## src/rtl/fetch_pkg.sv

```systemverilog
// Shared definitions for the instruction fetch sequencer: state encodings, halt opcode, counter width.
// Optional feature macro: SINGLE_STEP_EN adds the STEP_WAIT state.
package fetch_pkg;

  localparam int          FETCH_CNT_W    = 16;
  localparam logic [7:0]  HALT_INSTR_DEF = 8'h30;

  localparam logic [2:0] ST_IDLE      = 3'd0;
  localparam logic [2:0] ST_ISSUE     = 3'd1;
  localparam logic [2:0] ST_CAPTURE   = 3'd2;
  localparam logic [2:0] ST_PRESENT   = 3'd3;
  localparam logic [2:0] ST_HALTED    = 3'd4;
  localparam logic [2:0] ST_STEP_WAIT = 3'd5;

`ifdef SINGLE_STEP_EN
  typedef enum logic [2:0] {
    S_IDLE      = ST_IDLE,
    S_ISSUE     = ST_ISSUE,
    S_CAPTURE   = ST_CAPTURE,
    S_PRESENT   = ST_PRESENT,
    S_HALTED    = ST_HALTED,
    S_STEP_WAIT = ST_STEP_WAIT
  } state_t;
`else
  typedef enum logic [2:0] {
    S_IDLE    = ST_IDLE,
    S_ISSUE   = ST_ISSUE,
    S_CAPTURE = ST_CAPTURE,
    S_PRESENT = ST_PRESENT,
    S_HALTED  = ST_HALTED
  } state_t;
`endif

endpackage

```

## src/rtl/fetch_sequencer_if.sv

```systemverilog
// Bus bundle between the fetch sequencer, instruction memory, decode and execute.
// master = sequencer side, slave = the surrounding memory/decode/execute side.
interface fetch_sequencer_if #(
  parameter int ADDR_W  = 8,
  parameter int INSTR_W = 8
);
  import fetch_pkg::*;

  logic                   start;
  logic [ADDR_W-1:0]      imem_addr;
  logic                   imem_en;
  logic [INSTR_W-1:0]     imem_data;
  logic                   instr_valid;
  logic                   instr_ready;
  logic [INSTR_W-1:0]     instr_out;
  logic [ADDR_W-1:0]      instr_pc;
  logic                   redirect_valid;
  logic [ADDR_W-1:0]      redirect_pc;
  logic                   step;
  logic                   halted;
  logic [FETCH_CNT_W-1:0] fetch_count;

  modport master (
    input  start, imem_data, instr_ready, redirect_valid, redirect_pc, step,
    output imem_addr, imem_en, instr_valid, instr_out, instr_pc, halted, fetch_count
  );

  modport slave (
    output start, imem_data, instr_ready, redirect_valid, redirect_pc, step,
    input  imem_addr, imem_en, instr_valid, instr_out, instr_pc, halted, fetch_count
  );

endinterface

```

## src/rtl/fetch_sequencer.sv

```systemverilog
// Instruction fetch sequencer: PC, one memory read per instruction, valid/ready to decode,
// redirects from execute, stop on HALT. Macro SINGLE_STEP_EN enables single-step mode.
module fetch_sequencer
  import fetch_pkg::*;
#(
  parameter int                 ADDR_W     = 8,
  parameter int                 INSTR_W    = 8,
  parameter logic [ADDR_W-1:0]  START_PC   = '0,
  parameter logic [INSTR_W-1:0] HALT_INSTR = INSTR_W'(HALT_INSTR_DEF)
) (
  input logic               clock,
  input logic               reset,
  fetch_sequencer_if.master bus
);

  function automatic logic [FETCH_CNT_W-1:0] sat_inc(input logic [FETCH_CNT_W-1:0] v);
    return (v == '1) ? v : v + FETCH_CNT_W'(1);
  endfunction

  state_t                 state, state_nxt;
  logic [ADDR_W-1:0]      pc, pc_nxt;
  logic [INSTR_W-1:0]     instr_p1;
  logic [ADDR_W-1:0]      instr_pc_p1;
  logic                   vld_p1;
  logic                   load_p1;
  logic                   count_inc;
  logic [FETCH_CNT_W-1:0] fetch_count;

`ifndef SINGLE_STEP_EN
  logic step_unused;
  assign step_unused = bus.step;
`endif

  always_comb begin
    state_nxt = state;
    pc_nxt    = pc;
    load_p1   = 1'b0;
    count_inc = 1'b0;
    case (state)
      S_IDLE: begin
        if (bus.start) begin
          pc_nxt    = START_PC;
          state_nxt = S_ISSUE;
        end
      end
      S_ISSUE: begin
        if (bus.redirect_valid) begin
          pc_nxt = bus.redirect_pc;
        end else begin
          state_nxt = S_CAPTURE;
        end
      end
      S_CAPTURE: begin
        // A redirect discards the returning word even if it is the halt opcode.
        if (bus.redirect_valid) begin
          pc_nxt    = bus.redirect_pc;
          state_nxt = S_ISSUE;
        end else if (bus.imem_data == HALT_INSTR) begin
          state_nxt = S_HALTED;
        end else begin
          load_p1   = 1'b1;
          state_nxt = S_PRESENT;
        end
      end
      S_PRESENT: begin
        count_inc = bus.instr_ready;
        if (bus.redirect_valid) begin
          pc_nxt    = bus.redirect_pc;
          state_nxt = S_ISSUE;
        end else if (bus.instr_ready) begin
          pc_nxt    = pc + ADDR_W'(1);
`ifdef SINGLE_STEP_EN
          state_nxt = S_STEP_WAIT;
`else
          state_nxt = S_ISSUE;
`endif
        end
      end
      S_HALTED: begin
        if (bus.start) begin
          pc_nxt    = START_PC;
          state_nxt = S_ISSUE;
        end
      end
`ifdef SINGLE_STEP_EN
      S_STEP_WAIT: begin
        if (bus.redirect_valid) pc_nxt = bus.redirect_pc;
        if (bus.step) state_nxt = S_ISSUE;
      end
`endif
      default: state_nxt = S_IDLE;
    endcase
  end

  always_ff @(posedge clock) begin
    if (!reset) begin
      state       <= S_IDLE;
      pc          <= START_PC;
      fetch_count <= '0;
    end else begin
      state <= state_nxt;
      pc    <= pc_nxt;
      if (count_inc) fetch_count <= sat_inc(fetch_count);
    end
  end

  // Stage p1: capture the registered memory word for presentation to decode
  always_ff @(posedge clock) begin
    if (!reset) begin
      instr_p1    <= '0;
      instr_pc_p1 <= '0;
    end else if (load_p1) begin
      instr_p1    <= bus.imem_data;
      instr_pc_p1 <= pc;
    end
  end

  assign vld_p1 = (state == S_PRESENT);

  assign bus.imem_addr   = pc;
  assign bus.imem_en     = (state == S_ISSUE);
  assign bus.instr_valid = vld_p1;
  assign bus.instr_out   = instr_p1;
  assign bus.instr_pc    = instr_pc_p1;
  assign bus.halted      = (state == S_HALTED);
  assign bus.fetch_count = fetch_count;

endmodule

```

## src/flat_wrapper.sv

```systemverilog
// flat-port wrapper written by rule: the top's interface ports become plain ports
module fetch_sequencer_flat import fetch_pkg::*;
#(
  parameter int                 ADDR_W     = 8,
  parameter int                 INSTR_W    = 8,
  parameter logic [ADDR_W-1:0]  START_PC   = '0,
  parameter logic [INSTR_W-1:0] HALT_INSTR = INSTR_W'(HALT_INSTR_DEF)
)
  (clock, reset, bus_start, bus_imem_data, bus_instr_ready, bus_redirect_valid, bus_redirect_pc, bus_step, bus_imem_addr, bus_imem_en, bus_instr_valid, bus_instr_out, bus_instr_pc, bus_halted, bus_fetch_count);
  fetch_sequencer_if #(.ADDR_W(ADDR_W), .INSTR_W(INSTR_W)) bus_i ();
  input logic clock;
  input logic reset;
  input wire logic [$bits(bus_i.start)-1:0] bus_start;
  input wire logic [$bits(bus_i.imem_data)-1:0] bus_imem_data;
  input wire logic [$bits(bus_i.instr_ready)-1:0] bus_instr_ready;
  input wire logic [$bits(bus_i.redirect_valid)-1:0] bus_redirect_valid;
  input wire logic [$bits(bus_i.redirect_pc)-1:0] bus_redirect_pc;
  input wire logic [$bits(bus_i.step)-1:0] bus_step;
  output wire logic [$bits(bus_i.imem_addr)-1:0] bus_imem_addr;
  output wire logic [$bits(bus_i.imem_en)-1:0] bus_imem_en;
  output wire logic [$bits(bus_i.instr_valid)-1:0] bus_instr_valid;
  output wire logic [$bits(bus_i.instr_out)-1:0] bus_instr_out;
  output wire logic [$bits(bus_i.instr_pc)-1:0] bus_instr_pc;
  output wire logic [$bits(bus_i.halted)-1:0] bus_halted;
  output wire logic [$bits(bus_i.fetch_count)-1:0] bus_fetch_count;
  assign bus_i.start = bus_start;
  assign bus_i.imem_data = bus_imem_data;
  assign bus_i.instr_ready = bus_instr_ready;
  assign bus_i.redirect_valid = bus_redirect_valid;
  assign bus_i.redirect_pc = bus_redirect_pc;
  assign bus_i.step = bus_step;
  assign bus_imem_addr = bus_i.imem_addr;
  assign bus_imem_en = bus_i.imem_en;
  assign bus_instr_valid = bus_i.instr_valid;
  assign bus_instr_out = bus_i.instr_out;
  assign bus_instr_pc = bus_i.instr_pc;
  assign bus_halted = bus_i.halted;
  assign bus_fetch_count = bus_i.fetch_count;
  fetch_sequencer #(.ADDR_W(ADDR_W), .INSTR_W(INSTR_W), .START_PC(START_PC), .HALT_INSTR(HALT_INSTR)) u_core (.clock(clock), .reset(reset), .bus(bus_i));
endmodule
```

## config.mk

```make
export PLATFORM = ihp-sg13g2
export DESIGN_NAME = fetch_sequencer_flat
export DESIGN_NICKNAME = d
export VERILOG_FILES = /design/src/rtl/fetch_pkg.sv /design/src/rtl/fetch_sequencer_if.sv /design/src/rtl/fetch_sequencer.sv /design/src/flat_wrapper.sv
export SDC_FILE = /design/constraint.sdc
export NUM_CORES = 1
export LEC_CHECK = 0
export ABC_AREA = 1
export BUFFER_PORTS_ARGS = -buffer_cell sg13g2_buf_2
export CORE_MARGIN = 20
export CORE_UTILIZATION = 54
export CTS_CLUSTER_SIZE = 8
export DETAILED_ROUTE_END_ITERATION = 10
export PLACE_DENSITY = 0.89
export SYNTH_ARGS = -nofsm -noshare
export SYNTH_HDL_FRONTEND = slang
export SYNTH_SLANG_ARGS = --single-unit
```

## constraint.sdc

```tcl
create_clock -name clock -period 1.89 [get_ports clock]
set_clock_uncertainty 0.05 [all_clocks]
set_input_delay 0.189 -clock clock [delete_from_list [all_inputs] [get_ports clock]]
set_output_delay 0.189 -clock clock [all_outputs]
set_load 0.01 [all_outputs]
```

**Yosys cells after proc, flatten, opt, wreduce, memory -nomap -nowiden**

Cells that the tools add are included.
W data, S select, Z words.

- Bits in registers: 43
- Output and inout bits: 43

- Add/subtract/negate cells: 2
- Eq/ne operators: 10
- Muxes and demuxes: 16
- Bitwise operators: 1
- Reduce and logical (&&, ||, !) cells: 7

Operator list:

| cell | number |
|---|---|
| $mux W8 | 4 |
| $pmux W8 S3 | 1 |
| $mux W3 | 6 |
| $add A16 B1 Y16 const B | 1 |
| $eq A16 B16 Y1 const B | 1 |
| $pmux W3 S4 | 1 |
| $add A8 B1 Y8 const B | 1 |
| $eq A8 B6 Y1 const B | 1 |
| $eq A3 B2 Y1 const B | 2 |
| $mux W1 | 4 |
| $ne A2 B1 Y1 const B | 2 |
| $reduce_and A4 Y1 | 1 |
| $reduce_or A2 Y1 | 2 |
| $eq A3 B1 Y1 const B | 1 |
| $eq A3 B3 Y1 const B | 1 |
| $logic_not A3 Y1 | 1 |
| $ne A3 B3 Y1 const B | 1 |
| $reduce_and A3 Y1 | 1 |
| $reduce_bool A3 Y1 | 1 |
| $ne A2 B2 Y1 const B | 1 |
| $reduce_and A2 Y1 | 1 |
| $not A1 Y1 | 1 |

**Longest topological paths before layout**

Gate-level depths: netlist of run 1.

- Depth in word-level cells: 4
- Depth in mapped cells: 12
- Gate-level depth less buffers: 11

**Least setup slack after synthesis of run 1**

OpenSTA, ideal clock, no wires.

- Kind: register -> register
- From: register u_core.fetch_count[1] (netlist: u_core.bus.fetch_count[1])
- To: register u_core.fetch_count[10] (netlist: u_core.bus.fetch_count[10])
- Data arrival time: 1,549 ps
- Data required time: 1,714 ps
- Path slack: 165 ps
- Stages on the path, launching flop included: 12
- Path buffers: 1
- Period minus slack after synthesis: 1,725 ps
- Cells stage by stage: dfrbpq_1 -> nand2_2 -> nor3_2 -> nand4_1 -> nor3_2 -> nand4_1 -> nor3_2 -> nand3_1 -> buf_4 -> nand2_2 -> nand2_1 -> a21oi_1

- Word-level cells in the longest chain between the ends: 3
- Elaborated cells on any way between the ends: 4
- Classes of those cells: 1 x add/sub; 1 x eq/ne; 1 x bitwise; 1 x reduce/logical

RTL lines:

| element | RTL line | source |
|---|---|---|
| from (decl) | fetch_sequencer.sv:27 | `logic [FETCH_CNT_W-1:0] fetch_count;` |
| from (signal assigned) | fetch_sequencer.sv:103 | `if (count_inc) fetch_count <= sat_inc(fetch_count);` |
| parallel branches: the longest is 3 deep, another holds $add A16 B1 Y16 | n/a |  |

Parallel ways; which one is timed is not known.
A chain may end at the register's enable or synchronous reset.

**Worst setup path in the final report of run 1**

- From: register u_core.fetch_count[1] (netlist: u_core.bus.fetch_count[1])
- To: register u_core.fetch_count[7] (netlist: u_core.bus.fetch_count[7])

The elaborated chain is that of the path after synthesis.

==> results of run 1 <==
placed cells by master (no fill, tap or decap), drive strengths merged:
cell     n
nor2b    1
nand2b   3
and3     1
nand2   31
nand3   17
nand4    3
a21oi   35
xnor2   11
buf     96
nor4     3
tiehi   43
nor2    42
xor2     1
a221oi   2
inv     50
o21ai   28
nor3     7
dfrbpq  43
a22oi    5
path summary, 6_finish.rpt:
| kind | from | end | slack (ns) |
|---|---|---|---|
| worst max-delay path | u_core.bus.fetch_count[1] | u_core.bus.fetch_count[7] | 0.10 |
| worst max register to register | u_core.bus.fetch_count[1] | u_core.bus.fetch_count[7] | 0.10 |
| worst min register to register | u_core.bus.instr_pc[4] | u_core.bus.instr_pc[4] | 0.24 |
| worst min-delay path | reset | u_core.bus.fetch_count[1] | 0.11 |
registers in the layout (all words and copies together) (netlist names):
name                    count
u_core.bus.fetch_count     16
u_core.bus.imem_addr        8
u_core.bus.instr_out        8
u_core.bus.instr_pc         8
u_core.state                3
repair_timing:
action	4_1_cts	5_1_grt
endpoints found under the setup margin	0	8
hold buffers	0	0
gates resized for setup	0	4
setup buffers	0	1
routing by layer:
metal / part of all wire [%] / global-route usage, % / up-vias
Metal3: 40 / 11.03 / 51
Metal5: 0 / 0 / -
Metal2: 57 / 18.91 / 931
Metal4: 2.3 / 0 / 0
Metal1: - / - / 1202
cell families (layout without fill, tap and decap cells):
| logic type | Yosys count | count (layout) |
|---|---|---|
| xor gates and xnor gates | 12 | 12 |
| other | 1 | 43 |
| and+or+nand+nor | 108 | 108 |
| buffers and inverters | 58 | 146 |
| DFF | 43 | 43 |
| AOI/OAI and AO/OA | 70 | 70 |
metrics by stage:
stage                     instance area [µm²]  worst slack [ns]
final                                    5345            0.1032
after global routing                     5345          -0.04308
after CTS                                5331           0.07888
after detailed placement                 5173           0.09271
after global placement                   5173            0.2242
after floorplan                          4552            0.1649
power by group:
group          total [mW]  internal, mW  switching [mW]
Sequential           1.47          1.40          0.0735
Combinational       0.444         0.176           0.267
Clock               0.382         0.183           0.199
Total                2.29          1.75           0.540
final cells by class:
type	instances	area (µm²)
fillers	367	1999
tie cells	43	312.1
clock inverters	5	27.22
repair buffers	87	749.3
multi-input cells	190	1756
flip-flops and latches	43	2110
clock buffers	9	130.6
inverters	45	259.5
tightest hold or removal path: stages:
cell and delay (ns):
buf_2 0.09, nand2_1 0.05, nor2_1 0.03
==> summary.md, run 1 <==
| Metric | Value |
|---|---|
| Slowest CP cell | `dfrbpq_2` |
| Fin. Hold Viols | `0` |
| Main area contributors after synthesis | `dfrbpq_1 50%, a21oi_1 7.5%, o21ai_1 6.0%, inv_1 5.5%, nor2_1 5.5%` |
| Antenna violations before repair | `0` |
| Post-layout min period | `1.787 ns` |
| Synth Register Bits | `43` |
| Largest area contributor in the netlist | `dfrbpq_1` |
| Slew @ Worst Pin | `0.3170 ns` |
| Synth warn | `1` |
| Core area | `7345 µm²` |
| Worst slew margin | `87.36%` |
| Fraction of layout cells with a size suffix above 1 | `22.04%` |
| Count of final setup violators | `0` |
| CTS Buf Count | `9` |
| First-pass GRT wire length | `13.20 mm` |
| Die Area | `16,560 µm²` |
| Fin crit share | `94.54%` |
| CP Launch Type | `flip-flop` |
| Row cnt | `22` |
| Wl on Metal2 | `4.878 mm` |
| H-Tree Depth | `3` |
| DR vias/cell | `5.175` |
| Critical path type | `reg -> reg` |
| Simple-gate share of the synthesized area | `21.83%` |
| Outcome | `finished clean` |
| Final GP Congestion | `0.5118` |
| Critical path cell sequence | `nand2_2 > nor3_2 > nand4_1 > nor3_2 > nand4_1 > nor3_2 > nand3_1 > buf_2 > buf_2 > nand3_1 > nand2_1 > nor2_1` |
| CP arrival | `1.83 ns` |
| Setup_tns | `0 ns` |
| P&R area growth vs syn | `25.84%` |
| CP dominant cell by count | `nor3_2` |
| DR DRC count | `0` |
| ANT cells | `0` |
| WL final | `8.489 mm` |
| Cell depth of the worst setup path | `12` |
| Xor and xnor fraction of the mapped netlist area | `4.101%` |
| Die X-Extent | `128.7 µm` |
| Syn_area_per_cell | `14.55 µm²` |
| Metal4 routed WL | `196 µm` |
| Avg WL per Cell | `20.12 µm` |
| PortBufs | `63` |
| Worst-skew pair later-pin latency | `0.23 ns` |
| CTS tree | `built` |
| Pwr dens | `429.3 nW/µm²` |
| Non-filler cells, final | `422` |
| Clock slew at reported path FFs | `0.04 ns` |
| Cell Area, Synth | `4248 µm²` |
| Req. time, crit path | `1.93 ns` |
| IO Pins | `65` |
| Setup crit end kind | `flip-flop` |
| CP max FO | `8` |
| Yosys top cell area share | `49.60%` |
| Seq/Total Area, Yosys | `49.60%` |
| Final net count | `441` |
| Cells after Synth | `292` |
| Routed Antenna Nets | `0` |
| Initial Utilization | `57.83%` |
| Tapcells inserted | `0` |
| Total grt overflow | `0` |
| Max Slew Vio Count | `0` |
| Worst hold path cell count | `3` |
| P_leak | `149.9 nW` |
| CTS sink cnt | `43` |
| Prevailing post-synth register cell | `dfrbpq_1` |
| Post-synthesis mux area share | `0%` |
| Synth cell count leaders | `43 x dfrbpq_1, 43 x inv_1, 35 x a21oi_1` |
| Max Root-Sink Buffers | `2` |
| WL Metal3 | `3.414 mm` |
| Detailed Place HPWL | `6.916 mm` |
| Vias after detailed routing | `2,184` |
| Worst hold slack | `0.1078 ns` |
| Total GRT Usage | `7.247%` |
| Complex-gate fraction of the synthesized area | `15.42%` |
| FF-to-FF path depth | `12` |
| Tot Pwr | `2.295 mW` |
| Largest family of logic cells by synthesized area | `simple AND/OR/NAND/NOR gates` |
| Max-Cap Viols | `0` |
| CTS root buffer | `buf_4` |
| Number of global-route vias before repair | `2,195` |
| Fmax | `0.5597 GHz` |
| Largest net degree at the start of global routing | `9` |
| DRT iter0 DRCs | `119` |
| WP buf/inv | `2` |
| Util after Layout | `72.78%` |
| CP peak stage delay | `0.22 ns` |
| CP top delay family | `simple AND/OR/NAND/NOR gates` |
| Inst Count DP | `407` |
| Peak supply drop | `0.004131 V` |
| Post-synthesis cell type count | `26` |
| Chip height | `128.7 µm` |
| TritonRoute pass-1 iters | `4` |
| Hold Path Class | `in -> reg` |
| Max-fanout violation count | `0` |
Note: power is estimated with default switching activity, not from simulation.
==> run 2, diff against run 1 <==
- BUFFER_PORTS_ARGS: -buffer_cell sg13g2_buf_2 -> -buffer_cell sg13g2_buf_4
==> run 2 against run 1 <==
Net effect:
- via count up 1.6%
- register-to-register slack gained 0.03 ns
- sequential power barely moved
- critical endpoint is now u_core.bus.fetch_count[12]
- combinational power grew 13%
- final area up 6.9%
- largest power group unchanged
- largest cell class unchanged
==> summary.md, run 2 (same netlist as run 1, synthesis figures left out) <==
| Metric | Value |
|---|---|
| DRT iter0 DRCs | `123 (was 119)` |
| GRT Max-Usage Layer | `Metal2 (unchanged)` |
| Count of final setup violators | `0 (unchanged)` |
| Pwr dens | `413.1 nW/µm² (was 429.3 nW/µm²)` |
| Row cnt | `22 (unchanged)` |
| CTS Buf Count | `9 (unchanged)` |
| Fraction of layout cells with a size suffix above 1 | `21.36% (was 22.04%)` |
| CTS root buffer | `buf_4 (unchanged)` |
| PortBufs | `63 (unchanged)` |
| Detailed Place HPWL | `6.958 mm (was 6.916 mm)` |
| FF-to-FF path depth | `11 (was 12)` |
| Final instance area | `5714 µm² (was 5345 µm²)` |
| IO Pins | `65 (unchanged)` |
| WP buf/inv | `1 (was 2)` |
| Max Slew Vio Count | `0 (unchanged)` |
| Peak supply drop | `0.005529 V (was 0.004131 V)` |
| CP Launch Type | `flip-flop (unchanged)` |
| Most frequent cells in the layout | `72 x buf_4, 48 x inv_1, 43 x dfrbpq_1, 43 x tiehi, 35 x a21oi_1 (was 65 x buf_2, 48 x inv_1, 43 x tiehi)` |
| Vias after detailed routing | `2,218 (was 2,184)` |
| CP arrival | `1.81 ns (was 1.83 ns)` |
| P&R area growth vs syn | `34.52% (was 25.84%)` |
| ANT cells | `0 (unchanged)` |
| P_leak | `142.3 nW (was 149.9 nW)` |
| Max reg flops | `16 (unchanged)` |
| R2R Setup Slk | `0.13 ns (was 0.10 ns)` |
| Max Root-Sink Buffers | `2 (unchanged)` |
| Metal3 GRT Util | `10.95% (was 11.03%)` |
| CTS tree | `built (unchanged)` |
| Post-layout min period | `1.760 ns (was 1.787 ns)` |
| Worst slew margin | `90.36% (was 87.36%)` |
| Fin. Hold Viols | `0 (unchanged)` |
| Number of global-route vias before repair | `2,162 (was 2,195)` |
| First-pass GRT wire length | `13.34 mm (was 13.20 mm)` |
| Total GRT Usage | `7.303% (was 7.247%)` |
| Final net count | `445 (was 441)` |
| H-Tree Depth | `3 (unchanged)` |
| TritonRoute pass-1 iters | `4 (unchanged)` |
| DR vias/cell | `5.207 (was 5.175)` |
| CP peak stage delay | `0.25 ns (was 0.22 ns)` |
| Initial Utilization | `57.83% (unchanged)` |
| Slowest CP cell | `dfrbpq_1 (was dfrbpq_2)` |
| Tapcells inserted | `0 (unchanged)` |
| Crit path from | `u_core.bus.fetch_count[1] (unchanged)` |
| Chip height | `128.7 µm (unchanged)` |
| Max-Cap Viols | `0 (unchanged)` |
| Final GP Congestion | `0.5126 (was 0.5118)` |
| Req. time, crit path | `1.94 ns (was 1.93 ns)` |
| Setup crit end kind | `flip-flop (unchanged)` |
| DR DRC count | `0 (unchanged)` |
| WL final | `8.471 mm (was 8.489 mm)` |
| Max-fanout violation count | `0 (unchanged)` |
| Die X-Extent | `128.7 µm (unchanged)` |
| Most common cell after layout, fill and taps aside | `buf_4 (was buf_2)` |
| Reg2Reg Launch Point | `u_core.bus.fetch_count[1] (unchanged)` |
| Placed inst area | `5516 µm² (was 5173 µm²)` |
| Critical path type | `reg -> reg (unchanged)` |
| Avg WL per Cell | `19.88 µm (was 20.12 µm)` |
| Outcome | `finished clean (unchanged)` |
| Fmax | `0.5683 GHz (was 0.5597 GHz)` |
| Fillers | `311 (was 367)` |
| GRT Metal4 Usage | `0% (unchanged)` |
| Clock slew at reported path FFs | `0.05 ns (was 0.04 ns)` |
| Fin crit share | `93.10% (was 94.54%)` |
| Largest net degree at the start of global routing | `9 (unchanged)` |
| Antenna violations before repair | `0 (unchanged)` |
| Cell depth of the worst setup path | `11 (was 12)` |
| Die Area | `16,560 µm² (unchanged)` |
| CP top delay family | `simple AND/OR/NAND/NOR gates (unchanged)` |
| FF-to-FF End | `u_core.bus.fetch_count[12] (was u_core.bus.fetch_count[7])` |
| Total grt overflow | `0 (unchanged)` |
| CP dominant cell by count | `nor3_2 (unchanged)` |
| Crit path to | `u_core.bus.fetch_count[12] (was u_core.bus.fetch_count[7])` |
| Routed Antenna Nets | `0 (unchanged)` |
| Metal2 Use GR | `19.29% (was 18.91%)` |
| Worst-skew pair later-pin latency | `0.23 ns (about the same)` |
| CP max FO | `4 (was 8)` |
| Critical path cell sequence | `nand2_2 > nor3_2 > nand4_1 > nor3_2 > nand4_1 > nor3_2 > nand3_1 > nand2_2 > buf_2 > nand2_1 > a21oi_1 (was nand2_2 > nor3_2 > nand4_1 > nor3_2 > nand4_1 > nor3_2 > nand3_1 > buf_2 > buf_2 > nand3_1 > nand2_1 > nor2_1)` |
| CTS sink cnt | `43 (unchanged)` |
| Tot Pwr | `2.360 mW (was 2.295 mW)` |
| Hold Path Class | `in -> reg (unchanged)` |
| Core area | `7345 µm² (unchanged)` |
| Slew @ Worst Pin | `0.2416 ns (was 0.3170 ns)` |
| Most flop-heavy register | `u_core.bus.fetch_count (unchanged)` |
-- run 2: changes by cell type in the layout (fill, tap and decap cells not counted) --
cell | before | now
dfrbpq_1 | 41 | 43
buf_2 | 65 | 2
buf_1 | 22 | 26
buf_4 | 9 | 72
dfrbpq_2 | 2 | 0
-- run 2: worst reg2reg max path, stage delays in order (launching register included) --
cell and delay, ns:
dfrbpq_1 0.25, nand2_2 0.11, nor3_2 0.13, nand4_1 0.18, nor3_2 0.13, nand4_1 0.16, nor3_2 0.12, nand3_1 0.15
nand2_2 0.11, buf_2 0.12, nand2_1 0.06, a21oi_1 0.07
-- run 2: cell type report --
cell class	instances	area, µm²	area share [%]
flip-flops and latches	43	2107	36.87
clock buffers	9	130.6	2.286
repair buffers	91	1121	19.63
inverters	45	259.5	4.541
clock inverters	5	27.22	0.4763
tie cells	43	312.1	5.462
multi-input cells	190	1756	30.74
-- run 2: repair_timing --
action	CTS	global route
endpoints found under the hold margin	0	0
hold buffers	0	0
setup buffers	0	5
endpoints found under the setup margin	0	8
gates resized for setup	0	1
-- run 2: report_power, final --
part,internal (mW),switching (mW),total (mW)
clock,0.183,0.203,0.386
sequential,1.39,0.0777,1.47
combinational,0.235,0.267,0.502
total,1.81,0.547,2.36
-- run 2: worst min path at each step --
stage	cells past startpoint	from	slack, ns	endpoint
2_1_floorplan	2	u_core.bus.instr_out[6]	0.24	u_core.bus.instr_out[6]
3_3_place_gp	2	u_core.bus.instr_out[0]	0.23	u_core.bus.instr_out[0]
3_5_place_dp	2	u_core.bus.instr_pc[5]	0.23	u_core.bus.instr_pc[5]
4_1_cts	3	reset	0.07	u_core.bus.fetch_count[0]
5_1_grt	3	reset	0.05	u_core.bus.fetch_count[0]
6_report	3	reset	0.08	u_core.bus.fetch_count[0]
-- run 2: per-stage QoR --
step                utilization, %  setup WS (ns)  std cells  hold slack (ns)  TNS, ns
floorplan                        -         0.1649        334           0.2404        0
global placement             75.10         0.2157        407           0.2284        0
detailed placement           75.10         0.1096        407           0.2308        0
CTS                          77.25        0.09697        421          0.07034        0
global route                 77.79       -0.04963        426          0.05384  -0.2759
finish                       77.79         0.1304        426          0.08122        0
-- run 2: routing by layer --
layer / routed length, µm / part of all wire (%) / up-vias
Metal4: 198 / 2.3 / 0
Metal2: 4779 / 56 / 965
Metal3: 3494 / 41 / 47
Metal1: - / - / 1206
Metal5: 0 / 0 / -
==> run 3, diff against run 2 <==
- CORE_UTILIZATION: 54 -> 55
- CTS_BUF_LIST: default -> sg13g2_buf_8
- PLACE_DENSITY: 0.89 -> 0.9
- clock period: 1.89 -> 2.07 ns (I/O delays scaled with it)
==> run 3 against run 2 <==
Net effect:
- global-route usage rose by 0.44 points
- critical endpoint is now u_core.bus.fetch_count[1]
- count of clock-buffer cells in the layout did not move
- maximum frequency fell by 8.4%
- largest power group unchanged
- largest cell class unchanged
- critical path type unchanged
- sequential power fell by 8%
- clock power rose by 41%
==> summary.md, run 3 (same netlist as run 1, synthesis figures left out) <==
| Metric | Value |
|---|---|
| Routed Antenna Nets | `0 (unchanged)` |
| Worst slew margin | `88.48% (was 90.36%)` |
| Final instance area | `5744 µm² (was 5714 µm²)` |
| Outcome | `finished clean (unchanged)` |
| P_leak | `136.9 nW (was 142.3 nW)` |
| Count of final setup violators | `0 (unchanged)` |
| Req. time, crit path | `2.07 ns (was 1.94 ns)` |
| Peak supply drop | `0.004556 V (was 0.005529 V)` |
| Placed inst area | `5487 µm² (was 5516 µm²)` |
| Fraction of layout cells with a size suffix above 1 | `21.72% (was 21.36%)` |
| Most flop-heavy register | `u_core.bus.fetch_count (unchanged)` |
| Die Area | `16,350 µm² (was 16,560 µm²)` |
| Number of global-route vias before repair | `2,161 (was 2,162)` |
| Final net count | `438 (was 445)` |
| Initial Utilization | `58.47% (was 57.83%)` |
| Avg WL per Cell | `21.40 µm (was 19.88 µm)` |
| H-Tree Depth | `3 (unchanged)` |
| Post-layout min period | `1.921 ns (was 1.760 ns)` |
| Max-Cap Viols | `0 (unchanged)` |
| Most common cell after layout, fill and taps aside | `buf_4 (unchanged)` |
| Max reg flops | `16 (unchanged)` |
| Max-fanout violation count | `0 (unchanged)` |
| Antenna violations before repair | `0 (unchanged)` |
| IO Pins | `65 (unchanged)` |
| CTS sink cnt | `43 (unchanged)` |
| CP max FO | `8 (was 4)` |
| Most frequent cells in the layout | `63 x buf_4, 48 x inv_1, 43 x dfrbpq_1, 43 x tiehi, 35 x a21oi_1 (was 72 x buf_4, 48 x inv_1, 43 x dfrbpq_1, 43 x tiehi, 35 x a21oi_1)` |
| Fmax | `0.5205 GHz (was 0.5683 GHz)` |
| DR DRC count | `0 (unchanged)` |
| Max Slew Vio Count | `0 (unchanged)` |
| Row cnt | `22 (unchanged)` |
| PortBufs | `63 (unchanged)` |
| Util after Layout | `79.07% (was 77.79%)` |
| Core area | `7265 µm² (was 7345 µm²)` |
| Fillers | `309 (was 311)` |
| Pwr dens | `410.0 nW/µm² (was 413.1 nW/µm²)` |
| DRT iter0 DRCs | `141 (was 123)` |
| Hold-fix buffers at CTS | `0 (unchanged)` |
| Total GRT Usage | `7.747% (was 7.303%)` |
| CP arrival | `1.92 ns (was 1.81 ns)` |
| Setup_tns | `0 ns (unchanged)` |
| Worst-skew pair later-pin latency | `0.17 ns (was 0.23 ns)` |
| Total grt overflow | `0 (unchanged)` |
| Storage element area | `2107 µm² (unchanged)` |
| Die X-Extent | `127.9 µm (was 128.7 µm)` |
| TritonRoute pass-1 iters | `4 (unchanged)` |
| Tapcells inserted | `0 (unchanged)` |
| Detailed Place HPWL | `7.135 mm (was 6.958 mm)` |
| CTS Buf Count | `9 (unchanged)` |
| Multi-input gate area | `1756 µm² (unchanged)` |
| Tot Pwr | `2.355 mW (was 2.360 mW)` |
| P&R area growth vs syn | `35.24% (was 34.52%)` |
| Max Root-Sink Buffers | `2 (unchanged)` |
| Fin crit share | `92.82% (was 93.10%)` |
| WL final | `8.965 mm (was 8.471 mm)` |
| ANT cells | `0 (unchanged)` |
| Largest net degree at the start of global routing | `9 (unchanged)` |
| CP Launch Type | `flip-flop (unchanged)` |
| Clock slew at reported path FFs | `0.03 ns (was 0.05 ns)` |
| Hold Path Class | `in -> reg (unchanged)` |
| CTS root buffer | `buf_8 (was buf_4)` |
| Slew @ Worst Pin | `0.2889 ns (was 0.2416 ns)` |
| DR vias/cell | `5.212 (was 5.207)` |
| RSZ-0062 raised after global routing | `false` |
| Setup crit end kind | `flip-flop (unchanged)` |
| CTS tree | `built (unchanged)` |
| Fin. Hold Viols | `0 (unchanged)` |
| First-pass GRT wire length | `13.72 mm (was 13.34 mm)` |
| Final GP Congestion | `0.5196 (was 0.5126)` |
| Chip height | `127.9 µm (was 128.7 µm)` |
| Vias after detailed routing | `2,184 (was 2,218)` |
| Critical path type | `reg -> reg (unchanged)` |
run 3: cell count changes in the layout (fill, tap and decap cells not counted), sizes merged:
| cell | change |
|---|---|
| buf | -7 |
run 3: report_power, final:
part           total (mW)  switching [mW]  internal [mW]
clock network       0.545           0.219          0.326
registers            1.35          0.0746           1.28
logic               0.457           0.247          0.210
run 3: cell type report:
| cell class | count | share of cell area [%] |
|---|---|---|
| Clock inverter | 5 | 0.4738 |
| Timing Repair Buffer | 84 | 18.64 |
| Clock buffer | 9 | 3.696 |
| Multi-Input combinational cell | 190 | 30.57 |
| Sequential cell | 43 | 36.67 |
| Tie cell | 43 | 5.433 |
| Inverter | 45 | 4.517 |
run 3: per-stage QoR:
stage | hold WS (ns) | worst slack (ns) | std cells
floorplan | 0.2404 | 0.3449 | 334
global placement | 0.2281 | 0.2777 | 403
detailed placement | 0.2322 | 0.1792 | 403
CTS | 0.1354 | 0.1283 | 417
global route | 0.1356 | 0.005647 | 419
finish | 0.1434 | 0.1487 | 419
run 3: routing by layer:
layer / vias up / wire, µm / global-route usage, % / share of wire (%)
Metal2: 923 / 5069 / 21.49 / 57
Metal1: 1194 / - / - / -
Metal5: - / 0 / 0 / 0
Metal3: 67 / 3559 / 10.85 / 40
Metal4: 0 / 336 / 0 / 3.7
run 3: worst paths after layout:
path | from | endpoint | slack [ns] | depth (start not counted)
min reg2reg | u_core.bus.instr_out[3] | u_core.bus.instr_out[3] | 0.24 | 2
max | u_core.bus.fetch_count[1] | u_core.bus.fetch_count[1] | 0.15 | 12
min | reset | u_core.bus.fetch_count[8] | 0.14 | 3
max reg2reg | u_core.bus.fetch_count[1] | u_core.bus.fetch_count[1] | 0.15 | 12
run 3: worst max-delay path: stages, from the launching register on:
cell and delay [ns]:
dfrbpq_1 0.23, nand2_2 0.10, nor3_2 0.15, nand4_1 0.20, nor3_2 0.11, nand4_1 0.17
nor3_2 0.18, nand3_1 0.15, buf_2 0.14, buf_2 0.12, nand3_1 0.05, nand2_1 0.06
nor2_1 0.07
run 3: what timing repair did:
item,4_1_cts,5_1_grt
resized for setup,0,2
setup endpoints to repair,0,5
setup buffers,0,2
